[config.mk]
export PLATFORM = asap7
export DESIGN_NAME = seq_magnitude_comparator_flat
export DESIGN_NICKNAME = d
export VERILOG_FILES = /design/src/rtl/seq_magnitude_comparator_if.sv /design/src/rtl/seq_magnitude_comparator.sv /design/src/flat_wrapper.sv
export SDC_FILE = /design/constraint.sdc
export NUM_CORES = 1
export LEC_CHECK = 0
export ABC_AREA = 1
export BUFFER_PORTS_ARGS = -buffer_cell BUFx2_ASAP7_75t_R
export CAP_MARGIN = 30
export CORE_MARGIN = 1
export CORE_UTILIZATION = 40
export CORNER = TC
export CTS_CLUSTER_SIZE = 8
export DETAILED_ROUTE_END_ITERATION = 7
export GPL_ROUTABILITY_DRIVEN = 1
export PLACE_DENSITY = 0.7
export SYNTH_ARGS = -nofsm -noshare
export SYNTH_HDL_FRONTEND = slang
export SYNTH_SLANG_ARGS = --single-unit
[constraint.sdc]
# times in ps, capacitances in fF
create_clock -name clk -period 235 [get_ports clk]
set_input_delay 0 -clock clk [delete_from_list [all_inputs] [get_ports clk]]
set_output_delay 0 -clock clk [all_outputs]
set_load 0.5 [all_outputs]
[src/rtl/seq_magnitude_comparator_if.sv]
// Request/result bundle for the chunked magnitude comparator.
// The requester drives operands and start; the comparator returns status and the result.
interface seq_magnitude_comparator_if #(
  parameter int WIDTH = 8,
  parameter int CHUNK = 2
);
  localparam int CW = $clog2(WIDTH / CHUNK + 1);

  logic             start;
  logic             signed_mode;
  logic [WIDTH-1:0] A;
  logic [WIDTH-1:0] B;
  logic             busy;
  logic             done;
  logic             eq;
  logic             a_less_b;
  logic             a_gt_b;
  logic [CW-1:0]    chunks_used;

  modport master (
    output start, signed_mode, A, B,
    input  busy, done, eq, a_less_b, a_gt_b, chunks_used
  );

  modport slave (
    input  start, signed_mode, A, B,
    output busy, done, eq, a_less_b, a_gt_b, chunks_used
  );
endinterface

[src/rtl/seq_magnitude_comparator.sv]
// Multi-cycle magnitude comparator: walks two WIDTH-bit operands CHUNK bits per
// cycle from the MSB end, with optional early exit on the first differing chunk.
module seq_magnitude_comparator #(
  parameter int WIDTH      = 8,
  parameter int CHUNK      = 2,
  parameter int EARLY_EXIT = 1
) (
  input logic                   clk,
  input logic                   rst,
  seq_magnitude_comparator_if.slave bus
);
  localparam int NCHUNK = WIDTH / CHUNK;
  localparam int CW     = $clog2(NCHUNK + 1);

  typedef enum logic {IDLE, RUN} state_t;

  state_t           state, state_nxt;
  logic [WIDTH-1:0] a_sh, b_sh;
  logic [CW-1:0]    idx;
  logic             diff_seen, diff_gt;
  logic             busy, load, decide, last;
  logic [CHUNK-1:0] a_top, b_top;
  logic             c_gt, c_lt;
  logic             done_r, eq_r, lt_r, gt_r;
  logic [CW-1:0]    cu_r;

  // Operands shift left each RUN cycle, so the chunk under test is always on top.
  assign a_top = a_sh[WIDTH-1 -: CHUNK];
  assign b_top = b_sh[WIDTH-1 -: CHUNK];
  assign c_gt  = a_top > b_top;
  assign c_lt  = a_top < b_top;
  assign last  = (idx == CW'(NCHUNK - 1));

  always_ff @(posedge clk or posedge rst) begin
    if (rst) state <= IDLE;
    else     state <= state_nxt;
  end

  always_comb begin
    state_nxt = state;
    case (state)
      IDLE:    if (bus.start) state_nxt = RUN;
      RUN:     if (decide)    state_nxt = IDLE;
      default: state_nxt = IDLE;
    endcase
  end

  always_comb begin
    busy   = (state == RUN);
    load   = (state == IDLE) && bus.start;
    decide = busy && (last || ((EARLY_EXIT != 0) && (c_gt || c_lt)));
  end

  // Flipping the sign bit once at capture turns the signed compare of the top
  // chunk into an unsigned one; lower chunks are unaffected.
  always_ff @(posedge clk) begin
    if (load) begin
      a_sh <= bus.A ^ {bus.signed_mode, {(WIDTH-1){1'b0}}};
      b_sh <= bus.B ^ {bus.signed_mode, {(WIDTH-1){1'b0}}};
    end else if (busy) begin
      a_sh <= a_sh << CHUNK;
      b_sh <= b_sh << CHUNK;
    end
  end

  always_ff @(posedge clk or posedge rst) begin
    if (rst) begin
      idx       <= '0;
      diff_seen <= 1'b0;
      diff_gt   <= 1'b0;
      done_r    <= 1'b0;
      eq_r      <= 1'b0;
      lt_r      <= 1'b0;
      gt_r      <= 1'b0;
      cu_r      <= '0;
    end else begin
      done_r <= decide;
      if (load) begin
        idx       <= '0;
        diff_seen <= 1'b0;
      end else if (busy) begin
        idx <= idx + CW'(1);
        if (!diff_seen && (c_gt || c_lt)) begin
          diff_seen <= 1'b1;
          diff_gt   <= c_gt;
        end
      end
      // The first unequal chunk decides; later chunks only matter without early exit.
      if (decide) begin
        if (diff_seen) begin
          eq_r <= 1'b0;
          gt_r <= diff_gt;
          lt_r <= !diff_gt;
        end else begin
          eq_r <= !(c_gt || c_lt);
          gt_r <= c_gt;
          lt_r <= c_lt;
        end
        cu_r <= (EARLY_EXIT != 0) ? idx + CW'(1) : CW'(NCHUNK);
      end
    end
  end

  assign bus.busy        = busy;
  assign bus.done        = done_r;
  assign bus.eq          = eq_r;
  assign bus.a_less_b    = lt_r;
  assign bus.a_gt_b      = gt_r;
  assign bus.chunks_used = cu_r;
endmodule
[src/flat_wrapper.sv]
// flat-port wrapper written by rule: the top's interface ports become plain ports
module seq_magnitude_comparator_flat 
#(
  parameter int WIDTH      = 8,
  parameter int CHUNK      = 2,
  parameter int EARLY_EXIT = 1
)
  (clk, rst, bus_start, bus_signed_mode, bus_A, bus_B, bus_busy, bus_done, bus_eq, bus_a_less_b, bus_a_gt_b, bus_chunks_used);
  seq_magnitude_comparator_if #(.WIDTH(WIDTH), .CHUNK(CHUNK)) bus_i ();
  input logic clk;
  input logic rst;
  input wire logic [$bits(bus_i.start)-1:0] bus_start;
  input wire logic [$bits(bus_i.signed_mode)-1:0] bus_signed_mode;
  input wire logic [$bits(bus_i.A)-1:0] bus_A;
  input wire logic [$bits(bus_i.B)-1:0] bus_B;
  output wire logic [$bits(bus_i.busy)-1:0] bus_busy;
  output wire logic [$bits(bus_i.done)-1:0] bus_done;
  output wire logic [$bits(bus_i.eq)-1:0] bus_eq;
  output wire logic [$bits(bus_i.a_less_b)-1:0] bus_a_less_b;
  output wire logic [$bits(bus_i.a_gt_b)-1:0] bus_a_gt_b;
  output wire logic [$bits(bus_i.chunks_used)-1:0] bus_chunks_used;
  assign bus_i.start = bus_start;
  assign bus_i.signed_mode = bus_signed_mode;
  assign bus_i.A = bus_A;
  assign bus_i.B = bus_B;
  assign bus_busy = bus_i.busy;
  assign bus_done = bus_i.done;
  assign bus_eq = bus_i.eq;
  assign bus_a_less_b = bus_i.a_less_b;
  assign bus_a_gt_b = bus_i.a_gt_b;
  assign bus_chunks_used = bus_i.chunks_used;
  seq_magnitude_comparator #(.WIDTH(WIDTH), .CHUNK(CHUNK), .EARLY_EXIT(EARLY_EXIT)) u_core (.clk(clk), .rst(rst), .bus(bus_i));
endmodule
After elaboration in Yosys (flattened, before gate mapping)
Cells that the tools add are included.
Widths: inputs -> output; s select.
{"block": "op_classes", "n_addsub": 1, "magnitude_cmp": 2, "eq_ne": 1, "mux": 15, "n_bitwise": 4, "reduce_logical": 12}
{"operator": "$mux 8", "count": 4}
{"operator": "$xor 8x8->8", "count": 2}
{"operator": "$mux 1", "count": 8}
{"operator": "$mux 3", "count": 2}
{"operator": "$reduce_bool 2->1", "count": 2}
{"operator": "$add 3x1->3 const B", "count": 1}
{"operator": "$eq 3x2->1 const B", "count": 1}
{"operator": "$logic_and 1x1->1", "count": 3}
{"operator": "$logic_not 1->1", "count": 3}
{"operator": "$reduce_and 3->1", "count": 1}
{"operator": "$gt 2x2->1", "count": 1}
{"operator": "$logic_or 1x1->1", "count": 2}
{"operator": "$lt 2x2->1", "count": 1}
{"operator": "$not 1->1", "count": 2}
{"operator": "$pmux 1 s2", "count": 1}
{"operator": "$reduce_and 2->1", "count": 1}
{"block": "totals", "reg_bits": 29, "in_bits": 20, "output_inout_bits": 8, "elab_cells": 46}

Depth between registers and ports, before layout
Gate-level depths: netlist of the first run.
{"block": "logic_depth", "ltp_word": 6, "depth_mapped": 7, "depth_no_buf": 6}

Worst setup path before layout of the first run
No wires, ideal clock.
{"block": "synth_path", "path_type": "register to register", "start": "reg u_core.a_sh[7]", "end": "reg u_core.gt_r, in the netlist u_core.bus.a_gt_b", "setup_time_ps": 22.2, "arrival_time_ps": 189.4, "slack_ps": 23.4, "stages_incl_launch_ff": 7, "n_path_buf": 1, "period_less_slack_ps": 211.6, "path_cell_list": "DFFHQNx1 XOR2x1 NOR2x2 AOI21x1 BUFx10 NAND2x2 NAND2x2"}
{"block": "synth_between", "elab_chain_len": 4, "word_cells_on_any_way": 6, "classes_between": "order compare (2); mux (1); reduce/logical (3)"}
{"item": "from (decl)", "line": "seq_magnitude_comparator.sv:18", "rtl": "logic [WIDTH-1:0] a_sh, b_sh;"}
{"item": "from (signal assigned)", "line": "seq_magnitude_comparator.sv:58", "rtl": "a_sh <= bus.A ^ {bus.signed_mode, {(WIDTH-1){1'b0}}};"}
{"item": "from (signal assigned)", "line": "seq_magnitude_comparator.sv:61", "rtl": "a_sh <= a_sh << CHUNK;"}
{"item": "$gt 2x2->1 / $lt 2x2->1 (equally long branches)", "line": "seq_magnitude_comparator.sv:30, seq_magnitude_comparator.sv:31"}
{"item": "$logic_or 1x1->1 * (2 in series)", "line": "seq_magnitude_comparator.sv:51", "rtl": "decide = busy && (last || ((EARLY_EXIT != 0) && (c_gt || c_lt)));"}
{"item": "$logic_and 1x1->1 *", "line": "seq_magnitude_comparator.sv:51"}
{"item": "via u_core.decide", "line": "seq_magnitude_comparator.sv:21", "rtl": "logic busy, load, decide, last;"}
{"item": "to (signal assigned)", "line": "seq_magnitude_comparator.sv:92", "rtl": "gt_r <= diff_gt;"}
{"item": "to (signal assigned)", "line": "seq_magnitude_comparator.sv:96", "rtl": "gt_r <= c_gt;"}
{"item": "to (decl)", "line": "seq_magnitude_comparator.sv:24", "rtl": "logic done_r, eq_r, lt_r, gt_r;"}
Mark *: on every way through the listed nets, which the timed path passes. The rest lies on a longest branch.
A chain may end at the register's enable or synchronous reset.

Worst setup path in the final report of the first run
{"block": "layout_path", "start": "reg u_core.a_sh[6]", "end": "reg u_core.cu_r[0], in the netlist u_core.bus.chunks_used[0]"}
{"block": "layout_between", "elab_chain_len": 4, "word_cells_on_any_way": 5, "classes_between": "order compare (2); reduce/logical (3)"}
{"item": "$gt 2x2->1 / $lt 2x2->1 (equally long branches)", "line": "seq_magnitude_comparator.sv:30, seq_magnitude_comparator.sv:31"}
{"item": "$logic_or 1x1->1 * (2 in series)", "line": "seq_magnitude_comparator.sv:51"}
{"item": "$logic_and 1x1->1 *", "line": "seq_magnitude_comparator.sv:51"}
{"item": "to (signal assigned)", "line": "seq_magnitude_comparator.sv:99", "rtl": "cu_r <= (EARLY_EXIT != 0) ? idx + CW'(1) : CW'(NCHUNK);"}
{"item": "to (decl)", "line": "seq_magnitude_comparator.sv:25", "rtl": "logic [CW-1:0] cu_r;"}
Every way passes the cells marked *; elsewhere a longest branch is shown, timed or not.

==> results of run 1 <==
[cell usage after synthesis (all sizes together)]
master / n / area share [%]
AND2: 2 / 0.81
AO21: 13 / 5.3
AO22: 18 / 11
AOI21: 2 / 1.1
BUF: 7 / 4.1
DFFASRHQN: 13 / 23
DFFHQN: 16 / 22
INV: 31 / 6.6
NAND2: 18 / 11
NOR2: 10 / 4.3
NOR3: 2 / 1.5
OA21: 2 / 0.94
OAI21: 10 / 5.4
TIEHI: 1 / 0.20
XOR2: 5 / 3.8
[cell families (layout without fill, tap and decap cells)]
group,Yosys count,count (layout),share of synthesized area (%)
AOI/OAI and AO/OA,45,45,23.58
xor gates and xnor gates,5,5,3.774
buffers and inverters,38,118,10.71
DFF,29,29,44.34
other,1,13,0.2022
and+or+nand+nor,32,32,17.39
[registers in the layout, summed over array words and instances, names as in the netlist, 3 cells and up]
name and count:
u_core.a_sh 8, u_core.b_sh 8, u_core.bus.chunks_used 3, u_core.idx 3
[metrics by stage]
| step | instance area, µm² | hold slack [ps] |
|---|---|---|
| 2_1_floorplan | 22.16 | 5.607 |
| 3_3_place_gp | 25.54 | 23.51 |
| 3_5_place_dp | 25.54 | 23.88 |
| 4_1_cts | 29.20 | 2.741 |
| 5_1_grt | 29.44 | 3.576 |
| 6_report | 29.44 | 3.571 |
[power breakdown]
part,leakage [nW],switching [mW],internal [mW]
Clock,0.691,0.0514,0.0387
Combinational,14.2,0.264,0.215
Sequential,5.84,0.0314,0.249
[layout make-up]
| class | count | area (µm²) | share of cell area, % |
|---|---|---|---|
| multi-input cells | 82 | 9.681 | 32.89 |
| flip-flops and latches | 29 | 9.594 | 32.59 |
| repair buffers | 79 | 5.978 | 20.31 |
| well taps | 52 | 1.516 | 5.151 |
| inverters | 31 | 1.429 | 4.854 |
| clock buffers | 7 | 0.5978 | 2.031 |
| tie cells | 13 | 0.5686 | 1.932 |
| clock inverters | 1 | 0.07290 | 0.2476 |
[repair_timing]
action | 4_1_cts | 5_1_grt
gates resized for setup | 0 | 0
hold buffers | 41 | 0
setup endpoints to repair | 0 | 1
endpoints found under the hold margin | 30 | 0
setup buffers | 0 | 2
[critical path: stages, from the launching register on]
cell and delay (ps):
DFFHQNx1 66, XOR2x2 47, NOR2x2 16, AOI21x1 17, BUFx3 29, NAND2x2 13
NAND2x2 11
[final timing paths]
kind                            slack [ps]      startpoint  depth (start not counted)                   endpoint
worst min-delay path                     4             rst                          4  u_core.bus.chunks_used[0]
worst min register to register          61  u_core.a_sh[1]                          2             u_core.a_sh[3]
max in group asynchronous              205             rst                          4             u_core.diff_gt
min in group clk                         8       bus_start                          5           u_core.diff_seen
worst max-delay path                    17  u_core.a_sh[6]                          6  u_core.bus.chunks_used[0]
worst max register to register          17  u_core.a_sh[6]                          6  u_core.bus.chunks_used[0]
[per-layer routing]
layer,part of all wire (%),vias to the layer above,wire (µm)
M7,0,-,0
M6,0,0,0
M5,4.2,0,15
M4,9.6,17,34
M3,49,53,174
M2,37,820,129
M1,-,643,-
==> impl_metrics.env, run 1 <==
export IMPL_dp_final_hpwl_um=247.6
export IMPL_required_ps=268
export IMPL_grt_use_m4_pct=3.282
export IMPL_fp_row_count=26
export IMPL_fillCellCount=292
export IMPL_grt_pass1_wl_um=616
export IMPL_grt_pass1_vias=1555
export IMPL_insertion_delay_ps=50
export IMPL_critPathLaunchType="flop"
export IMPL_post_drt_wl_per_cell_um=1.201
export IMPL_die_area_um2=87.50
export IMPL_cts_buffer_depth=2
export IMPL_grt_usage_pct=5.583
export IMPL_finish_utilization_pct=57.52
export IMPL_cts_tree="built"
export IMPL_nets=261
export IMPL_busiest_layer="M3"
export IMPL_gp_congestion=0.4898
export IMPL_routed_wl_um=353
export IMPL_status="completed"
export IMPL_mostFrequentLayoutCell="BUFx2"
export IMPL_timing_final_hold_violations=0
export IMPL_numCtsBuffers=5
export IMPL_num_io_pins=28
export IMPL_min_period_ps=218.0
export IMPL_place_inst=243
export IMPL_grt_overflow=0
export IMPL_clk_pin_slew_ps=29
export IMPL_place_ws_ps=14.61
export IMPL_clock_sinks=29
export IMPL_syn_inst=150
export IMPL_avgSynthCellArea_um2=0.1442
export IMPL_arrival_ps=251
export IMPL_cts_root_buf="BUFx2"
export IMPL_total_power_mw=0.8497
export IMPL_p_per_area_nw_per_um2=28860
export IMPL_fin_skew_ps=3.912
export IMPL_finalWorstSetupSlack_ps=17.02
export IMPL_io_buffers=27
export IMPL_coreArea_um2=51.18
export IMPL_die_w_um=9.354
export IMPL_synth_area_um2=21.64
export IMPL_synth_ff_latch_count=29
export IMPL_finalSetupViolCount=0
export IMPL_area_growth_pct=36.05
export IMPL_setup_tns_ps=0
export IMPL_grt_util_m3_pct=11.23
export IMPL_drt_initial_drc_count=6
export IMPL_firstDrtPassIters=2
export IMPL_cap_violations=0
export IMPL_vias=1533
export IMPL_grt_max_degree=21
export IMPL_drtAntennaViolNets=0
export IMPL_synth_cell_type_count=23
export IMPL_cts_max_level=2
export IMPL_period_share_pct=92.76
export IMPL_endpoint_kind="flop"
export IMPL_grt_setup_unrepaired="false"
export IMPL_drive_gt1_share_pct=46.28
export IMPL_gr_usage_m2_pct=10.31
export IMPL_vias_per_cell=5.214
export IMPL_yosysSeqAreaShare_pct=44.34
export IMPL_initial_core_util_pct=42.28
export IMPL_ir_worst_vdd_mv=6.330
export IMPL_tightest_slew_ps=108.8
export IMPL_route_detailed_drc=0
export IMPL_slew_viol_final=0
export IMPL_critPathMaxFanout=4
export IMPL_antennaDiodeCount=0
export IMPL_die_h_um=9.354
export IMPL_yosysWarnings=1
export IMPL_fmax_mhz=4588
export IMPL_layoutNonFillerInstCount=294
export IMPL_path_class="reg -> reg"
export IMPL_min_path_type="in -> async"
export IMPL_leakage_nw=20.73
export IMPL_slew_headroom_pct=66.00
export IMPL_most_common_layout_cells="BUFx2 (73), INVx1 (28), AO22x1 (18)"
(Power assumes the default switching activity.)
==> run 2: changes to the inputs <==
--- a/config.mk
+++ b/config.mk
@@ -15,6 +15,7 @@
 export DETAILED_ROUTE_END_ITERATION = 7
 export GPL_ROUTABILITY_DRIVEN = 1
 export PLACE_DENSITY = 0.7
+export REMOVE_ABC_BUFFERS = 1
 export SYNTH_ARGS = -nofsm -noshare
 export SYNTH_HDL_FRONTEND = slang
 export SYNTH_SLANG_ARGS = --single-unit
==> constraint.sdc (replaced) <==
# times in ps, capacitances in fF
create_clock -name clk -period 230 [get_ports clk]
set_input_delay 0 -clock clk [delete_from_list [all_inputs] [get_ports clk]]
set_output_delay 0 -clock clk [all_outputs]
set_load 0.5 [all_outputs]
==> impl_metrics.env, run 2 (synthesis gave the netlist of run 1 again) <==
export IMPL_tightest_slew_ps=109.3
export IMPL_dp_final_hpwl_um=242.8
export IMPL_ff2ff_path_depth=6
export IMPL_io_buffers=27
export IMPL_firstDrtPassIters=2
export IMPL_status="completed"
export IMPL_cts_buffer_depth=2
export IMPL_cts_root_buf="BUFx2"
export IMPL_layoutNonFillerInstCount=294
export IMPL_clk_pin_slew_ps=30
export IMPL_finish_utilization_pct=57.52
export IMPL_area_growth_pct=36.05
export IMPL_min_period_ps=219.3
export IMPL_cts_max_level=2
export IMPL_place_inst=244
export IMPL_grt_max_degree=21
export IMPL_min_path_type="in -> async"
export IMPL_critPathLaunch="u_core.a_sh[7]"
export IMPL_ctsResizeCount=0
export IMPL_antennaDiodeCount=0
export IMPL_leakage_nw=20.76
export IMPL_ir_worst_vdd_mv=6.754
export IMPL_gp_congestion=0.4907
export IMPL_fmax_mhz=4561
export IMPL_arrival_ps=252
export IMPL_p_per_area_nw_per_um2=29440
export IMPL_timing_final_hold_violations=0
export IMPL_period_share_pct=95.34
export IMPL_wl_m3_um=168
export IMPL_fp_row_count=26
export IMPL_nets=261
export IMPL_worst_r2r_setup_slack_ps=11
export IMPL_finalSetupViolCount=0
export IMPL_fin_skew_ps=4.259
export IMPL_slew_headroom_pct=65.85
export IMPL_finalWorstSetupSlack_ps=10.73
export IMPL_post_drt_wl_per_cell_um=1.180
export IMPL_timing_hold_ws_ps=2.564
export IMPL_drtAntennaViolNets=0
export IMPL_numCtsBuffers=5
export IMPL_die_h_um=9.354
export IMPL_mostFrequentLayoutCell="BUFx2"
export IMPL_routed_wl_um=347
export IMPL_cap_violations=0
export IMPL_route_m4_wl_um=39
export IMPL_grt_pass1_vias=1542
export IMPL_vias_per_cell=5.207
export IMPL_most_common_layout_cells="BUFx2 (73), INVx1 (28), AO22x1 (18)"
export IMPL_r2r_end="u_core.bus.chunks_used[0]"
export IMPL_grt_pass1_wl_um=646
export IMPL_vias=1531
export IMPL_die_area_um2=87.50
export IMPL_route_detailed_drc=0
export IMPL_path_class="reg -> reg"
export IMPL_grt_setup_unrepaired="false"
export IMPL_timing_rr_start="u_core.a_sh[7]"
export IMPL_grt_overflow=0
export IMPL_total_power_mw=0.8665
export IMPL_fillCellCount=254
export IMPL_slew_viol_final=0
export IMPL_coreArea_um2=51.18
export IMPL_crit_path_end="u_core.bus.chunks_used[0]"
export IMPL_reg_top3="u_core.a_sh: 8 flops, u_core.b_sh: 8 flops"
export IMPL_critPathLaunchType="flop"
export IMPL_place_ws_ps=13.31
export IMPL_required_ps=262
export IMPL_grt_usage_pct=5.684
export IMPL_wl_m2_um=131
export IMPL_clock_sinks=29
export IMPL_initial_core_util_pct=42.28
export IMPL_drive_gt1_share_pct=46.28
export IMPL_drt_initial_drc_count=14
export IMPL_endpoint_kind="flop"
export IMPL_insertion_delay_ps=50
export IMPL_die_w_um=9.354
export IMPL_critPathMaxFanout=7
export IMPL_cts_tree="built"
export IMPL_num_io_pins=28
==> run 2: critical path, stage by stage (launching register included) <==
cell and delay [ps]:
DFFHQNx1 64, XOR2x1 36, NOR2x2 23, AOI21x1 22, BUFx6f 32, NAND2x2 13
NAND2x2 10
==> run 2: how the worst min path moves through the flow <==
stage	depth (start not counted)	slack, ps	from	end
finish	4	3	rst	u_core.bus.a_less_b
global route	4	5	rst	u_core.bus.eq
detailed placement	2	24	bus_A[0]	u_core.a_sh[0]
floorplan	1	6	rst	u_core.bus.a_gt_b
global placement	2	24	bus_A[1]	u_core.a_sh[1]
CTS	4	0.1	bus_A[6]	u_core.a_sh[6]
==> run 2: layout make-up <==
type / instances / area (µm²) / share of cell area (%)
inverters: 31 / 1.429 / 4.854
flip-flops and latches: 29 / 9.594 / 32.59
repair buffers: 79 / 5.978 / 20.31
tie cells: 13 / 0.5686 / 1.932
clock buffers: 7 / 0.5978 / 2.031
clock inverters: 1 / 0.07290 / 0.2476
well taps: 52 / 1.516 / 5.151
multi-input cells: 82 / 9.681 / 32.89
==> run 2: timing repair <==
item                                    4_1_cts  5_1_grt
endpoints found under the setup margin        0        1
endpoints found under the hold margin        30        2
setup buffers                                 0        1
hold buffers                                 39        2
==> run 2: report_power, final <==
group	internal (mW)	switching (mW)	total (mW)
combinational	0.218	0.265	0.483
sequential	0.254	0.0356	0.290
clock	0.0396	0.0538	0.0934
total	0.512	0.354	0.867
==> run 2: stage by stage <==
stage | area (µm²) | setup TNS [ps]
2_1_floorplan | 21.27 | -675.4
5_1_grt | 29.44 | 0
4_1_cts | 29.20 | 0
3_5_place_dp | 25.69 | 0
3_3_place_gp | 25.69 | 0
6_report | 29.44 | 0
==> run 2: metal layers <==
layer	track usage (%)	share of wire, %
M5	1.958	2.3
M7	0	0
M3	11.12	48
M4	3.422	11
M6	0	0
M2	11.34	38
==> run 3: changes to the inputs <==
--- a/config.mk
+++ b/config.mk
@@ -14,7 +14,6 @@
 export CTS_CLUSTER_SIZE = 8
 export DETAILED_ROUTE_END_ITERATION = 7
 export GPL_ROUTABILITY_DRIVEN = 1
-export PLACE_DENSITY = 0.7
 export REMOVE_ABC_BUFFERS = 1
 export SYNTH_ARGS = -nofsm -noshare
 export SYNTH_HDL_FRONTEND = slang
==> impl_metrics.env, run 3 (synthesis gave the netlist of run 1 again) <==
export IMPL_critPathLaunchType="flop"
export IMPL_layoutNonFillerInstCount=294
export IMPL_routed_wl_um=359
export IMPL_dp_final_hpwl_um=261.6
export IMPL_min_path_type="in -> async"
export IMPL_drt_initial_drc_count=26
export IMPL_fin_skew_ps=3.770
export IMPL_grt_pass1_vias=1533
export IMPL_slew_headroom_pct=66.20
export IMPL_setup_tns_ps=0
export IMPL_power_frac_seq_pct=32.8
export IMPL_path_class="reg -> reg"
export IMPL_io_buffers=27
export IMPL_tightest_slew_ps=108.2
export IMPL_insertion_delay_ps=50
export IMPL_die_h_um=9.354
export IMPL_grt_pass1_wl_um=615
export IMPL_fmax_mhz=4620
export IMPL_numCtsBuffers=5
export IMPL_reg_top3="u_core.a_sh: 8 flops, u_core.b_sh: 8 flops"
export IMPL_arrival_ps=249
export IMPL_min_period_ps=216.4
export IMPL_cts_root_buf="BUFx2"
export IMPL_die_w_um=9.354
export IMPL_power_frac_comb_pct=55.1
export IMPL_gp_congestion=0.5191
export IMPL_ctsResizeCount=0
export IMPL_finalWorstSetupSlack_ps=13.57
export IMPL_slew_viol_final=0
export IMPL_area_growth_pct=36.66
export IMPL_fp_row_count=26
export IMPL_required_ps=262
export IMPL_fillCellCount=254
export IMPL_p_sw_mw=0.3542
export IMPL_route_detailed_drc=0
export IMPL_critPathMaxFanout=7
export IMPL_endpoint_kind="flop"
export IMPL_coreArea_um2=51.18
export IMPL_status="completed"
export IMPL_vias_per_cell=5.197
export IMPL_clock_sinks=29
export IMPL_finish_utilization_pct=57.78
export IMPL_swShare_pct=39.98
export IMPL_vias=1528
export IMPL_cts_tree="built"
export IMPL_total_power_mw=0.8859
export IMPL_num_io_pins=28
export IMPL_cap_violations=0
export IMPL_ir_worst_vdd_mv=6.113
export IMPL_post_drt_wl_per_cell_um=1.221
export IMPL_firstDrtPassIters=2
export IMPL_p_per_area_nw_per_um2=29960
export IMPL_place_ws_ps=12.23
export IMPL_grt_setup_unrepaired="false"
export IMPL_nets=261
export IMPL_die_area_um2=87.50
export IMPL_seq_area_um2=9.594
export IMPL_cts_max_level=2
export IMPL_cts_buffer_depth=2
export IMPL_leakage_nw=20.94
export IMPL_clockPowerShare_pct=12.1
export IMPL_initial_core_util_pct=42.28
export IMPL_clk_pin_slew_ps=29
export IMPL_most_common_layout_cells="BUFx2 (73), INVx1 (28), AO22x1 (18)"
export IMPL_mostFrequentLayoutCell="BUFx2"
export IMPL_grt_max_degree=21
export IMPL_grt_overflow=0
export IMPL_drive_gt1_share_pct=46.28
export IMPL_internal_power_mw=0.5317
export IMPL_multi_input_area_um2=9.681
export IMPL_period_share_pct=94.10
export IMPL_antennaDiodeCount=0
export IMPL_place_inst=243
export IMPL_timing_final_hold_violations=0
export IMPL_finalSetupViolCount=0
export IMPL_grt_usage_pct=5.515
export IMPL_drtAntennaViolNets=0
==> run 3: cell count changes in the layout (fill, tap and decap cells not counted) <==
| cell | before | now |
|---|---|---|
| BUFx10 | 0 | 1 |
| INVx3 | 1 | 0 |
==> run 3: stage by stage <==
step	cell area [µm²]	hold slack, ps
6_report	29.57	3.852
5_1_grt	29.57	2.218
4_1_cts	29.03	0.04202
3_5_place_dp	25.60	24.24
3_3_place_gp	25.60	23.77
2_1_floorplan	21.27	5.607
==> run 3: final timing paths <==
kind,start,end,slack [ps],cells after the start
max,u_core.a_sh[6],u_core.bus.eq,14,6
min,rst,u_core.bus.chunks_used[2],4,4
max reg2reg,u_core.a_sh[6],u_core.bus.eq,14,6
min reg2reg,u_core.b_sh[4],u_core.b_sh[6],61,2
max in group asynchronous,rst,u_core.idx[1],200,4
min in group clk,bus_start,u_core.diff_seen,9,5
==> run 3: cell type report <==
type                            instances  share of cell area [%]
Timing Repair Buffer                   79                   20.22
Sequential cell                        29                   32.45
Clock buffer                            8                   2.712
Tie cell                               13                   1.923
Tap cell                               52                   5.128
Multi-Input combinational cell         82                   32.74
Inverter                               31                   4.832
==> run 3: worst max-delay path, stage by stage (launching register included) <==
cell and delay [ps]:
DFFHQNx1 65, XOR2x2 47, NOR2x2 13, AOI21x1 20, BUFx6f 29, NAND2x2 13, NAND2x2 10
==> run 3: per-layer routing <==
| metal | GRT usage (%) | routed length (µm) |
|---|---|---|
| M2 | 9.479 | 135 |
| M5 | 2.007 | 11 |
| M4 | 3.376 | 32 |
| M6 | 0 | 0 |
| M7 | 0 | 0 |
| M3 | 11.95 | 180 |
==> run 3: power by group through the flow <==
stage / Combinational [mW] / Sequential [mW] / Clock, mW
after floorplan: 0.348 / 0.314 / 0
after global placement: 0.459 / 0.299 / 0
after detailed placement: 0.466 / 0.300 / 0
after CTS: 0.480 / 0.294 / 0.109
after global routing: 0.514 / 0.295 / 0.115
final: 0.488 / 0.291 / 0.107
==> run 3: repair_timing <==
item                       in CTS  in global routing
hold buffers                   36                  5
setup buffers                   0                  2
setup endpoints to repair       0                  1
hold endpoints to repair       30                  5
